File: config.mk
export PLATFORM = ihp-sg13g2
export DESIGN_NAME = cic_decimator_flat
export DESIGN_NICKNAME = d
export VERILOG_FILES = /design/src/rtl/rx_dec_pkg.sv /design/src/rtl/cic_decimator_if.sv /design/src/rtl/cic_integrator_stage.sv /design/src/rtl/cic_decimator.sv /design/src/flat_wrapper.sv
export SDC_FILE = /design/constraint.sdc
export NUM_CORES = 1
export LEC_CHECK = 0
export ABC_CLOCK_PERIOD_IN_PS = 3900
export BUFFER_PORTS_ARGS = -buffer_cell sg13g2_buf_2
export CAP_MARGIN = 0
export CORE_UTILIZATION = 35
export DETAILED_ROUTE_END_ITERATION = 10
export PLACE_DENSITY = 0.46
export SLEW_MARGIN = 20
export SYNTH_ARGS = -nofsm -noshare
export SYNTH_HDL_FRONTEND = slang
export SYNTH_SLANG_ARGS = --single-unit
File: constraint.sdc
create_clock -name clk -period 3.9 [get_ports clk]
set_input_delay 0.195 -clock clk [delete_from_list [all_inputs] [get_ports clk]]
set_output_delay 0.195 -clock clk [all_outputs]
set_load 0.005 [all_outputs]
File: src/rtl/rx_dec_pkg.sv
// Shared definitions for the Rx decimation chain (CIC and half-band stages).
//   ADC_W, CIC_R, CIC_N : default sample width, CIC ratio and stage count
//   clog2()             : ceiling log2, usable in constant expressions
//   round_sat()         : half-up rounding right shift followed by saturation
//                         to a signed out_w-bit range
package rx_dec_pkg;

    localparam int ADC_W = 10;
    localparam int CIC_R = 4;
    localparam int CIC_N = 3;

    function automatic int clog2(input int value);
        int res;
        int v;
        res = 0;
        v   = value - 1;
        while (v > 0) begin
            res = res + 1;
            v   = v >> 1;
        end
        return res;
    endfunction

    // Works one bit wider than the 32-bit input, so adding the rounding
    // constant to the most positive value can never wrap negative.
    function automatic logic signed [31:0] round_sat(input logic signed [31:0] value,
                                                     input int shift,
                                                     input int out_w);
        logic signed [32:0] wide;
        logic signed [32:0] hi;
        logic signed [32:0] lo;
        wide = {value[31], value};
        if (shift > 0) begin
            wide = wide + (33'sd1 <<< (shift - 1));
        end
        wide = wide >>> shift;
        hi   = (33'sd1 <<< (out_w - 1)) - 33'sd1;
        lo   = -(33'sd1 <<< (out_w - 1));
        if (wide > hi) begin
            wide = hi;
        end else if (wide < lo) begin
            wide = lo;
        end
        return wide[31:0];
    endfunction

endpackage

File: src/rtl/cic_decimator_if.sv
// Sample-stream bundle between the ADC front end, the CIC decimator and the
// half-band stage.
//   in_data/in_valid   : ADC-rate signed samples with qualifier
//   out_data/out_valid : decimated signed samples with one-cycle strobe
//   master : the side that feeds samples and consumes the decimated stream
//   slave  : the decimator itself
interface cic_decimator_if #(
    parameter int IN_W  = 10,
    parameter int OUT_W = 10
);
    logic [IN_W-1:0]  in_data;
    logic             in_valid;
    logic [OUT_W-1:0] out_data;
    logic             out_valid;

    modport master (output in_data, in_valid, input out_data, out_valid);
    modport slave  (input in_data, in_valid, output out_data, out_valid);
endinterface

File: src/rtl/cic_integrator_stage.sv
// One CIC integrator: a W-bit wrapping accumulator that adds `add` on each
// enabled cycle and holds otherwise.
//   clk, rst_n : clock and asynchronous active-low reset (clears acc)
//   en         : accumulate this cycle
//   add        : value to accumulate (previous stage's registered output)
//   acc        : registered accumulator value
module cic_integrator_stage #(
    parameter int W = 16
) (
    input  logic         clk,
    input  logic         rst_n,
    input  logic         en,
    input  logic [W-1:0] add,
    output logic [W-1:0] acc
);

    logic [W-1:0] acc_q;
    logic [W-1:0] acc_d;

    always_comb begin
        // NOTE: assign the hold value first so every path drives acc_d and no latch is inferred.
        acc_d = acc_q;
        if (en) begin
            // Modulo 2^W on purpose: the comb differences undo the wrap.
            acc_d = acc_q + add;
        end
    end

    always_ff @(posedge clk or negedge rst_n) begin
        if (!rst_n) begin
            acc_q <= '0;
        end else begin
            // NOTE: non-blocking so all stages sample each other's old values on the same edge.
            acc_q <= acc_d;
        end
    end

    assign acc = acc_q;

endmodule

File: src/rtl/cic_decimator.sv
// N-stage CIC decimator by R feeding the half-band stage. The integrators run
// at the input rate on in_valid; a phase counter marks every R-th accepted
// sample, which raises dec_en for one cycle. During dec_en the comb chain is
// evaluated combinationally from the last integrator and the result is
// rounded/saturated back to OUT_W bits, removing the R^N gain.
//   clk, rst_n : clock and asynchronous active-low reset
//   bus        : slave side of the sample stream (in_* in, out_* out)
module cic_decimator
    import rx_dec_pkg::*;
#(
    parameter int R     = CIC_R,
    parameter int N     = CIC_N,
    parameter int IN_W  = ADC_W,
    parameter int OUT_W = 10
) (
    input  logic            clk,
    input  logic            rst_n,
    cic_decimator_if.slave  bus
);

    localparam int ACC_W = IN_W + N * clog2(R);
    localparam int SHIFT = ACC_W - OUT_W;
    localparam int PH_W  = clog2(R);

    logic [ACC_W-1:0] in_ext;
    logic [ACC_W-1:0] integ [N];

    logic [PH_W-1:0]  phase_q,     phase_d;
    logic             dec_en_q,    dec_en_d;
    logic [ACC_W-1:0] dly_q [N];
    logic [ACC_W-1:0] dly_d [N];
    logic [OUT_W-1:0] out_data_q,  out_data_d;
    logic             out_valid_q, out_valid_d;
    logic [ACC_W-1:0] comb_out;

    assign in_ext = {{(ACC_W - IN_W){bus.in_data[IN_W-1]}}, bus.in_data};

    // Pipelined integrator chain: each stage adds the previous stage's
    // registered value, giving N-1 extra samples of fixed group delay.
    for (genvar k = 0; k < N; k++) begin : g_integ
        logic [ACC_W-1:0] add_in;
        if (k == 0) begin : g_first
            assign add_in = in_ext;
        end else begin : g_next
            assign add_in = integ[k-1];
        end
        cic_integrator_stage #(.W(ACC_W)) u_stage (
            .clk   (clk),
            .rst_n (rst_n),
            .en    (bus.in_valid),
            .add   (add_in),
            .acc   (integ[k])
        );
    end

    always_comb begin
        logic [ACC_W-1:0] stage_val;

        phase_d = phase_q;
        if (bus.in_valid) begin
            phase_d = (phase_q == PH_W'(R - 1)) ? '0 : phase_q + PH_W'(1);
        end
        dec_en_d = bus.in_valid && (phase_q == PH_W'(R - 1));

        // Comb chain with differential delay 1. integ[N-1] is the registered
        // value, so an integrator update in the dec_en cycle does not leak in.
        dly_d     = dly_q;
        stage_val = integ[N-1];
        for (int k = 0; k < N; k++) begin
            if (dec_en_q) begin
                dly_d[k] = stage_val;
            end
            stage_val = stage_val - dly_q[k];
        end
        comb_out = stage_val;

        out_valid_d = dec_en_q;
        out_data_d  = out_data_q;
        if (dec_en_q) begin
            out_data_d = OUT_W'(round_sat(32'(signed'(comb_out)), SHIFT, OUT_W));
        end
    end

    always_ff @(posedge clk or negedge rst_n) begin
        if (!rst_n) begin
            phase_q     <= '0;
            dec_en_q    <= 1'b0;
            out_data_q  <= '0;
            out_valid_q <= 1'b0;
            // NOTE: the comb delays are a handful of flops, not a RAM, so reset every element.
            for (int k = 0; k < N; k++) begin
                dly_q[k] <= '0;
            end
        end else begin
            phase_q     <= phase_d;
            dec_en_q    <= dec_en_d;
            out_data_q  <= out_data_d;
            out_valid_q <= out_valid_d;
            for (int k = 0; k < N; k++) begin
                dly_q[k] <= dly_d[k];
            end
        end
    end

    assign bus.out_data  = out_data_q;
    assign bus.out_valid = out_valid_q;

endmodule

File: src/flat_wrapper.sv
// flat-port wrapper written by rule: the top's interface ports become plain ports
module cic_decimator_flat import rx_dec_pkg::*;
#(
    parameter int R     = CIC_R,
    parameter int N     = CIC_N,
    parameter int IN_W  = ADC_W,
    parameter int OUT_W = 10
)
  (clk, rst_n, bus_in_data, bus_in_valid, bus_out_data, bus_out_valid);
  cic_decimator_if #(.IN_W(IN_W), .OUT_W(OUT_W)) bus_i ();
  input  logic clk;
  input  logic rst_n;
  input wire logic [$bits(bus_i.in_data)-1:0] bus_in_data;
  input wire logic [$bits(bus_i.in_valid)-1:0] bus_in_valid;
  output wire logic [$bits(bus_i.out_data)-1:0] bus_out_data;
  output wire logic [$bits(bus_i.out_valid)-1:0] bus_out_valid;
  assign bus_i.in_data = bus_in_data;
  assign bus_i.in_valid = bus_in_valid;
  assign bus_out_data = bus_i.out_data;
  assign bus_out_valid = bus_i.out_valid;
  cic_decimator #(.R(R), .N(N), .IN_W(IN_W), .OUT_W(OUT_W)) u_core (.clk(clk), .rst_n(rst_n), .bus(bus_i));
endmodule
==> impl_metrics.json, run 1 <==
{
  "grt_pass1_wl_mm": 46.8,
  "cp_max_fo": 8,
  "antenna_found_initial": 0,
  "syn_to_final_growth_pct": 5.50,
  "cts_tree": "built",
  "die_w_um": 254,
  "gp_congestion": 0.459,
  "critical_path_arrival_ns": 3.79,
  "clk_pin_slew_ns": 0.03,
  "grt_overflow_total": 0,
  "die_h_um": 254,
  "nNetsFinal": 1312,
  "critPathCaptureType": "flop",
  "slew_headroom": 0.846,
  "fin_hold_ws_ns": 0.0982,
  "dieArea_sq_um": 64500,
  "ys_ff_latch": 110,
  "grt_pass1_vias": 8121,
  "hold_class": "input pin to flop",
  "hold_viol": 0,
  "grtUsageTotal": 0.0578,
  "worstHoldStart": "bus_in_data[0]",
  "drive_gt1_frac": 0.0554,
  "final_cell_mix": "o21ai_1 (139), nand2_1 (131), xnor2_1 (119)",
  "rows": 57,
  "drcViolationCount": 0,
  "initial_core_util": 0.356,
  "grt_max_degree": 17,
  "n_antenna_cell": 0,
  "crit_required_ns": 4.07,
  "wl_mm": 28.4,
  "drv_cap": 0,
  "final-instance-count-excl-fill": 1299,
  "io_pins": 24,
  "status": "finished, violations left",
  "vias_per_cell": 6.28,
  "slew_viol_final": 0,
  "clkLatencyLatePin_ns": 0.30,
  "finalSetupViolations": 0,
  "syn-cell-area_sq_um": 16800,
  "final_common_cell": "o21ai_1",
  "vias": 8154,
  "skew_ns": 0.00663,
  "hold_buffers": 0,
  "worst_pin_slew_ns": 0.387,
  "startpoint_type": "flop",
  "synth_warnings": 1,
  "avgSynthCellArea_sq_um": 13.4,
  "violations": "max-fanout violations",
  "dr.first_iter.drc_count": 324,
  "fmax_ghz": 0.276,
  "netlist_instances": 1255,
  "yosysTopAreaCell": "dfrbpq_1",
  "fillCellCount": 3079,
  "netlist.area_leader.share": 0.321,
  "cts_inserted_buffers": 17,
  "cts.sinks": 110,
  "dp_cells": 1240,
  "drt_first_pass_iters": 4,
  "period_needed_ns": 3.62,
  "r2r-start": "u_core.g_integ[2].u_stage.acc[0]",
  "yosysSeqAreaShare": 0.321,
  "htree_levels": 4,
  "port_buffers": 23,
  "synth_cell_types": 35,
  "yosys-top-cells-area": "dfrbpq_1 (32%), xnor2_1 (10%), o21ai_1 (7.5%)",
  "period_share": 0.929,
  "wire_per_inst_um": 21.8,
  "clock-root-buffer": "buf_8",
  "syn_nets": 1268,
  "coreArea_sq_um": 47100,
  "crit_path_start": "u_core.g_integ[2].u_stage.acc[0]",
  "critical_path_class": "flop to flop",
  "dp_hpwl_mm": 21.7,
  "ant_nets": 0,
  "n_tap_cell": 0,
  "clockBufferDepth": 2,
  "drv_fanout": 1
}
## final cells by class
class	count	area, sq um	share of cell area
clock inverters	2	10.9	0.000615
repair buffers	150	1180	0.0667
inverters	57	312	0.0176
multi-input cells	963	10100	0.568
flip-flops and latches	110	5390	0.305
clock buffers	17	749	0.0424
## layer usage
layer / track usage / wire, um
Metal5: 0 / 6
Metal2: 0.138 / 15200
Metal4: 0 / 336
Metal3: 0.0972 / 12800
## critical path: stages, from the launching register on
cell and delay [ns]:
dfrbpq_1 0.22, nand2b_2 0.14, a21o_2 0.14, a221oi_1 0.09, buf_2 0.13, o21ai_1 0.19
nand4_1 0.19, nand3_1 0.09, buf_2 0.11, a221oi_1 0.08, or4_1 0.23, nor3_1 0.33
o21ai_1 0.16, or4_1 0.23, nor3_1 0.17, a21o_1 0.24, nand4_1 0.15, nand4_1 0.10
nand4_1 0.16, or2_2 0.23, o21ai_1 0.09
## through the flow
| step | setup TNS, ns | area (sq um) | worst slack, ns | utilization |
|---|---|---|---|---|
| finish | 0 | 17700 | 0.276 | 0.376 |
| global route | -0.255 | 17700 | -0.0406 | 0.376 |
| CTS | 0 | 17300 | 0.0503 | 0.368 |
| detailed placement | 0 | 16600 | 0.0196 | 0.352 |
| global placement | 0 | 16600 | 0.101 | 0.352 |
| floorplan | 0 | 16800 | 0.535 | - |
## cell usage after synthesis
library cell    n
and3_1         13
buf_2          22
nand3_1        57
nand2b_1       24
nand2_2         1
or3_1          10
or2_1          26
buf_1          93
and4_1          6
a21o_1         23
a22oi_1        14
nor2b_2         2
nor2b_1        16
o21ai_1       139
and2_1         28
nand2_1       132
a21o_2          1
or4_1          14
dfrbpq_1      110
xor2_1         26
mux2_1         22
a21oi_1        69
nor4_2          1
nor3_1         36
buf_8           4
nor4_1         32
nor2_1         74
inv_1          57
a21oi_2         2
xnor2_1       119
nand2b_2        2
buf_4           6
nand3b_1       14
nand4_1        34
a221oi_1       26
## path summary, 6_finish.rpt
| check | to | slack [ns] | cells after the start |
|---|---|---|---|
| worst max-delay path | u_core.bus.out_data[2] | 0.28 | 20 |
| worst min-delay path | u_core.g_integ[0].u_stage.acc[0] | 0.1 | 3 |
| worst max register to register | u_core.bus.out_data[2] | 0.28 | 20 |
| worst min register to register | u_core.phase_q[1] | 0.28 | 1 |
| max in group asynchronous | u_core.dly_q[5] | 2.76 | 5 |
| min in group asynchronous | u_core.g_integ[0].u_stage.acc[15] | 0.15 | 1 |
## timing repair
item | 4_1_cts | 5_1_grt
resized for setup | 0 | 16
setup buffers | 1 | 39
pin swaps | 1 | 29
endpoints found under the setup margin | 7 | 10
## state kept, by name, summed over array words and instances, names as in the netlist
name	flops
u_core.bus.out_data	10
u_core.dly_q	48
u_core.dec_en_q	1
u_core.phase_q	2
u_core.g_integ.u_stage.acc	48
u_core.bus.out_valid	1
## logic make-up after synthesis
kind of cell           synth area share
multiplexers                     0.0238
AND/OR/NAND/NOR                   0.284
AO/OA/AOI/OAI                     0.164
flip-flops                        0.321
buffers and inverters            0.0815
XOR/XNOR                          0.126
Power of run 1 is not shown: default switching activity piles up to over one toggle a cycle in this logic, so the estimate is an artifact.
==> run 2: changes to the inputs <==
--- a/config.mk
+++ b/config.mk
@@ -5,6 +5,7 @@
 export SDC_FILE = /design/constraint.sdc
 export NUM_CORES = 1
 export LEC_CHECK = 0
+export ABC_AREA = 1
 export ABC_CLOCK_PERIOD_IN_PS = 3900
 export BUFFER_PORTS_ARGS = -buffer_cell sg13g2_buf_2
 export CAP_MARGIN = 0
==> run 2 against run 1 <==
  * The flow still finishes with violations (max-fanout violations)
  * Sequential share of layout area grew 6.4 points
  * Global-route usage down 1.1 points
  * Register-to-register slack gained 0.66 ns
  * Cell area down 17%
  * Worst hold slack got worse by 0.052 ns
  * Count of clock-buffer cells in the layout did not move
  * Die area down 15%
  * First-iteration DRC count fell by 59%
  * Area after synthesis decreased by 18%
  * Fmax increased by 22%
  * Via count shrank 29%
  * Critical endpoint is now u_core.bus.out_data[1]
  * Highest routed layer is now Metal4
==> impl_metrics.json, run 2 <==
{
  "status": "finished, violations left",
  "violations": "max-fanout violations",
  "dp_hpwl_mm": 14.3,
  "port_buffers": 23,
  "grt_pass1_vias": 5981,
  "io_pins": 24,
  "grtUsageTotal": 0.0463,
  "wl_mm": 18.0,
  "slew_headroom": 0.909,
  "drive_gt1_frac": 0.103,
  "drcViolationCount": 0,
  "use_metal4": 0,
  "cts.sinks": 110,
  "period_needed_ns": 2.96,
  "worst_pin_slew_ns": 0.229,
  "finalSetupViolations": 0,
  "rows": 52,
  "busiest_layer": "Metal2",
  "yosysSeqAreaShare": 0.391,
  "use_metal3": 0.0826,
  "crit_required_ns": 4.08,
  "coreArea_sq_um": 39000,
  "fillCellCount": 2542,
  "fmax_ghz": 0.338,
  "gp_congestion": 0.459,
  "ant_nets": 0,
  "drv_cap": 0,
  "n_tap_cell": 0,
  "drt_first_pass_iters": 4,
  "antenna_found_initial": 0,
  "crit_path_start": "u_core.g_integ[2].u_stage.acc[1]",
  "final-seq-area_sq_um": 5390,
  "r2r-start": "u_core.g_integ[2].u_stage.acc[1]",
  "critical_path_class": "flop to flop",
  "wire_per_inst_um": 16.4,
  "die_w_um": 234,
  "nNetsFinal": 1107,
  "clkLatencyLatePin_ns": 0.30,
  "rsz0062_at_grt": "false",
  "hold_class": "input pin to flop",
  "final_common_cell": "nand2_1",
  "clock-root-buffer": "buf_8",
  "critical_path_arrival_ns": 3.14,
  "synth_ff_type": "dfrbpq_1",
  "syn-cell-area_sq_um": 13800,
  "final_cell_mix": "nand2_1 (225), nor2_1 (120), dfrbpq_1 (110)",
  "startpoint_type": "flop",
  "syn_nets": 1065,
  "multiInputGateArea_sq_um": 7370,
  "clk_pin_slew_ns": 0.03,
  "grt_pass1_wl_mm": 30.9,
  "synth_cell_types": 30,
  "initial_core_util": 0.354,
  "avgSynthCellArea_sq_um": 13.1,
  "skew_ns": 0.00424,
  "crit_top_cell": "nand2_2",
  "hold_buffers": 0,
  "cp_max_fo": 8,
  "period_share": 0.760,
  "synth_commonest_cells": "nand2_1 (225), nor2_1 (120), dfrbpq_1 (110)",
  "clockBufferDepth": 2,
  "critPathMaxStageDelay_ns": 0.26,
  "htree_levels": 4,
  "postCtsSetupBuffers": 0,
  "crit_slowest_cell": "dfrbpq_1",
  "grt_overflow_total": 0,
  "synth_warnings": 1,
  "worstHoldStart": "bus_in_data[0]",
  "hold_viol": 0,
  "n_antenna_cell": 0,
  "die_h_um": 234,
  "yosys-top-cells-area": "dfrbpq_1 (39%), nand2_1 (12%), a21oi_1 (6.8%)",
  "netlist.area_leader.share": 0.391,
  "vias_per_cell": 5.33,
  "cts_inserted_buffers": 17,
  "cts_tree": "built",
  "dieArea_sq_um": 54500,
  "setup_tns_ns": 0,
  "syn_to_final_growth_pct": 5.92,
  "slew_viol_final": 0,
  "grt_max_degree": 17,
  "cts-resized-gates": 0,
  "dr.first_iter.drc_count": 132,
  "critPathCaptureType": "flop",
  "vias": 5829,
  "yosysTopAreaCell": "dfrbpq_1",
  "drv_fanout": 1,
  "rrSetupSlack_ns": 0.94,
  "grt.metal2_usage": 0.104,
  "ys_ff_latch": 110,
  "netlist_instances": 1052,
  "synth.most_common_cell": "nand2_1"
}
## run 2: changes by cell type in the layout (fill, tap and decap cells not counted), sizes merged, moves of 33 or more
| cell | delta |
|---|---|
| o21ai | -97 |
| nand4 | -34 |
| xnor2 | -59 |
| inv | +40 |
| nor2 | +53 |
| nor4 | -33 |
| a21oi | +43 |
| buf | -79 |
| nand2 | +136 |
| nor3 | -33 |
## run 2: metrics by stage
stage / cells / hold slack [ns] / area (sq um) / util / worst slack [ns]
floorplan: 1052 / 0.191 / 13800 / - / 1.25
global placement: 1075 / 0.270 / 13900 / 0.356 / 0.939
detailed placement: 1075 / 0.271 / 13900 / 0.356 / 0.880
CTS: 1094 / 0.0165 / 14600 / 0.375 / 0.852
global route: 1094 / 0.0201 / 14600 / 0.375 / 0.476
finish: 1094 / 0.0457 / 14600 / 0.375 / 0.938
## run 2: logic make-up after synthesis
kind of cell / synth area share
and+or+nand+nor: 0.317
AOI/OAI and AO/OA: 0.113
buffers and inverters: 0.0751
DFF: 0.391
xor gates and xnor gates: 0.102
muxes: 0.00263
## run 2: cell type report
cell class | instances | area share
inverter | 97 | 0.0366
clock buffer | 17 | 0.0513
timing repair buffer | 71 | 0.0381
clock inverter | 2 | 0.000745
multi-input combinational | 797 | 0.505
sequential | 110 | 0.369
## run 2: worst paths after layout
path                                               endpoint  cells past startpoint
setup / recovery                     u_core.bus.out_data[1]                     25
hold / removal             u_core.g_integ[0].u_stage.acc[0]                      2
setup reg to reg                     u_core.bus.out_data[1]                     25
hold reg to reg                           u_core.phase_q[0]                      1
max in group asynchronous                   u_core.dly_q[7]                      5
min in group asynchronous  u_core.g_integ[0].u_stage.acc[0]                      1
## run 2: layer usage
| layer | share of wire | wire [um] |
|---|---|---|
| Metal5 | 0 | 0 |
| Metal4 | 0.0013 | 23 |
| Metal3 | 0.47 | 8420 |
| Metal2 | 0.53 | 9520 |
## run 2: critical path, delay by kind of cell (launching register included)
kind	cells	cell delay, ns
flops	1	0.26
buf+inv	2	0.11
simple gates	17	1.63
xor+xnor	4	0.65
compound gates	2	0.17
Power of run 2 is left out for the same reason.
==> run 3: changes to the inputs <==
--- a/config.mk
+++ b/config.mk
@@ -5,13 +5,13 @@
 export SDC_FILE = /design/constraint.sdc
 export NUM_CORES = 1
 export LEC_CHECK = 0
-export ABC_AREA = 1
-export ABC_CLOCK_PERIOD_IN_PS = 3900
+export ABC_AREA = 0
+export ABC_CLOCK_PERIOD_IN_PS = 2700
 export BUFFER_PORTS_ARGS = -buffer_cell sg13g2_buf_2
 export CAP_MARGIN = 0
 export CORE_UTILIZATION = 35
 export DETAILED_ROUTE_END_ITERATION = 10
-export PLACE_DENSITY = 0.46
+export PLACE_DENSITY = 0.48
 export SLEW_MARGIN = 20
 export SYNTH_ARGS = -nofsm -noshare
 export SYNTH_HDL_FRONTEND = slang
==> constraint.sdc (replaced) <==
create_clock -name clk -period 2.7 [get_ports clk]
set_input_delay 0.135 -clock clk [delete_from_list [all_inputs] [get_ports clk]]
set_output_delay 0.135 -clock clk [all_outputs]
set_load 0.005 [all_outputs]
==> run 3 against run 2 <==
  * The run ends with max-fanout violations, negative setup slack unresolved
  * Critical path depth grew 1
  * Clock skew grew 0.00096 ns
  * Non-clock buffer count grew 417
  * Wire length grew 73%
  * Die area grew 18%
  * Count of clock-buffer cells in the layout is the same
  * Utilization grew 6.0 points
  * Fmax shrank 13%
  * Global-route usage grew 1.8 points
  * Sequential share of layout area shrank 10 points
  * Highest routed layer unchanged
==> impl_metrics.json, run 3 (synthesized netlist as in run 1, its figures left out) <==
{
  "rows": 57,
  "drcViolationCount": 0,
  "die_w_um": 254,
  "cts_inserted_buffers": 17,
  "coreArea_sq_um": 47100,
  "cp_max_fo": 5,
  "ant_nets": 0,
  "die_h_um": 254,
  "clk_pin_slew_ns": 0.03,
  "use_metal3": 0.110,
  "grtUsageTotal": 0.0645,
  "finalSetupViolations": 12,
  "critical_path_arrival_ns": 3.57,
  "crit_path_start": "u_core.g_integ[2].u_stage.acc[0]",
  "r2r-start": "u_core.g_integ[2].u_stage.acc[0]",
  "grt_max_degree": 17,
  "grt_pass1_vias": 9417,
  "slew_headroom": 0.896,
  "cts_tree": "built",
  "busiest_layer": "Metal2",
  "hold_viol": 0,
  "period_needed_ns": 3.39,
  "drv_fanout": 1,
  "final_cell_mix": "buf_1 (409), o21ai_1 (139), nand2_1 (125)",
  "wl_mm": 31.0,
  "period_share": 1.26,
  "vias_per_cell": 5.63,
  "wire_per_inst_um": 18.9,
  "nNetsFinal": 1650,
  "skew_ns": 0.00521,
  "grt_overflow_total": 0,
  "startpoint_type": "flop",
  "crit_required_ns": 2.88,
  "setup_slack_ns": -0.691,
  "dr.first_iter.drc_count": 352,
  "design_area_sq_um": 20500,
  "drive_gt1_frac": 0.0904,
  "critical_path_class": "flop to flop",
  "clock-root-buffer": "buf_8",
  "dp_hpwl_mm": 23.8,
  "io_pins": 24,
  "worstHoldStart": "bus_in_valid",
  "port_buffers": 23,
  "syn_to_final_growth_pct": 22.0,
  "n_antenna_cell": 0,
  "vias": 9211,
  "clockBufferDepth": 2,
  "status": "finished, violations left",
  "htree_levels": 4,
  "use_metal4": 0,
  "hold_class": "input pin to flop",
  "fmax_ghz": 0.295,
  "dieArea_sq_um": 64500,
  "violations": "max-fanout violations, negative setup slack",
  "drv_cap": 0,
  "rsz0062_at_grt": "true",
  "n_tap_cell": 0,
  "initial_core_util": 0.356,
  "cts.sinks": 110,
  "grt_pass1_wl_mm": 51.9,
  "grt.metal2_usage": 0.153,
  "clkLatencyLatePin_ns": 0.31,
  "placed_area_sq_um": 18900,
  "worst_pin_slew_ns": 0.262,
  "drt_first_pass_iters": 4,
  "gp_congestion": 0.464,
  "final_common_cell": "buf_1",
  "critPathCaptureType": "flop",
  "antenna_found_initial": 0,
  "slew_viol_final": 0
}
==> run 3: changes by cell type in the layout (fill, tap and decap cells not counted), sizes merged, moves of 34 or more <==
cell | previous run | this run
buf | 88 | 504
nand2 | 269 | 133
o21ai | 42 | 139
xnor2 | 60 | 119
nor2 | 127 | 74
a21oi | 114 | 71
inv | 99 | 59
nand4 | 0 | 34
==> run 3: per-layer routing <==
layer,up-vias,wire (um)
Metal5,-,0
Metal4,0,266
Metal3,57,13900
Metal2,4001,16900
Metal1,5153,-
==> run 3: final timing paths <==
path / endpoint / slack, ns / cells past startpoint
hold reg to reg: u_core.g_integ[1].u_stage.acc[15] / 0.28 / 1
max in group asynchronous: u_core.dly_q[21] / 1.91 / 4
setup reg to reg: u_core.bus.out_data[7] / -0.69 / 26
setup / recovery: u_core.bus.out_data[7] / -0.69 / 26
hold / removal: u_core.g_integ[1].u_stage.acc[12] / 0.06 / 3
min in group asynchronous: u_core.g_integ[0].u_stage.acc[15] / 0.08 / 1
==> run 3: cell type report <==
type	count	area, sq um
Clock buffer	17	749
Inverter	57	310
Multi-Input combinational cell	963	10200
Timing Repair Buffer	488	3790
Sequential cell	110	5400
Fill cell	2995	26600
Clock inverter	2	10.9
==> run 3: timing repair <==
item / CTS / global route
gates resized for setup: 27 / 32
hold buffers: 1 / 0
pin swaps: 54 / 77
hold endpoints to repair: 1 / 0
setup endpoints to repair: 17 / 23
setup buffers: 28 / 36
==> run 3: per-stage QoR <==
stage	TNS (ns)	util	setup WS, ns	std cells	hold slack, ns
after CTS	-6.29	0.426	-0.627	1602	0.0306
after detailed placement	-7.70	0.403	-0.790	1554	0.276
after floorplan	-5.88	-	-0.585	1255	0.191
after global routing	-11.70	0.435	-0.978	1637	0.0415
final	-6.64	0.435	-0.691	1637	0.0556
after global placement	-6.66	0.403	-0.741	1554	0.274
==> run 3: critical path: stages, from the launching register on <==
cell and delay (ns):
dfrbpq_2 0.19, nand2b_1 0.10, a21o_2 0.16, buf_1 0.08, a221oi_1 0.16, buf_2 0.13, nor3_1 0.04, o21ai_1 0.09
buf_2 0.12, buf_2 0.11, a21oi_2 0.08, mux2_1 0.14, a21o_1 0.12, a221oi_1 0.13, or3_1 0.17, nand4_1 0.17
buf_2 0.13, nand3_1 0.06, a21oi_2 0.09, o21ai_1 0.13, nand3_1 0.12, buf_4 0.11, buf_8 0.07, mux2_1 0.13
nand4_1 0.14, or4_1 0.22, o21ai_1 0.04
Power of run 3 is left out for the same reason.
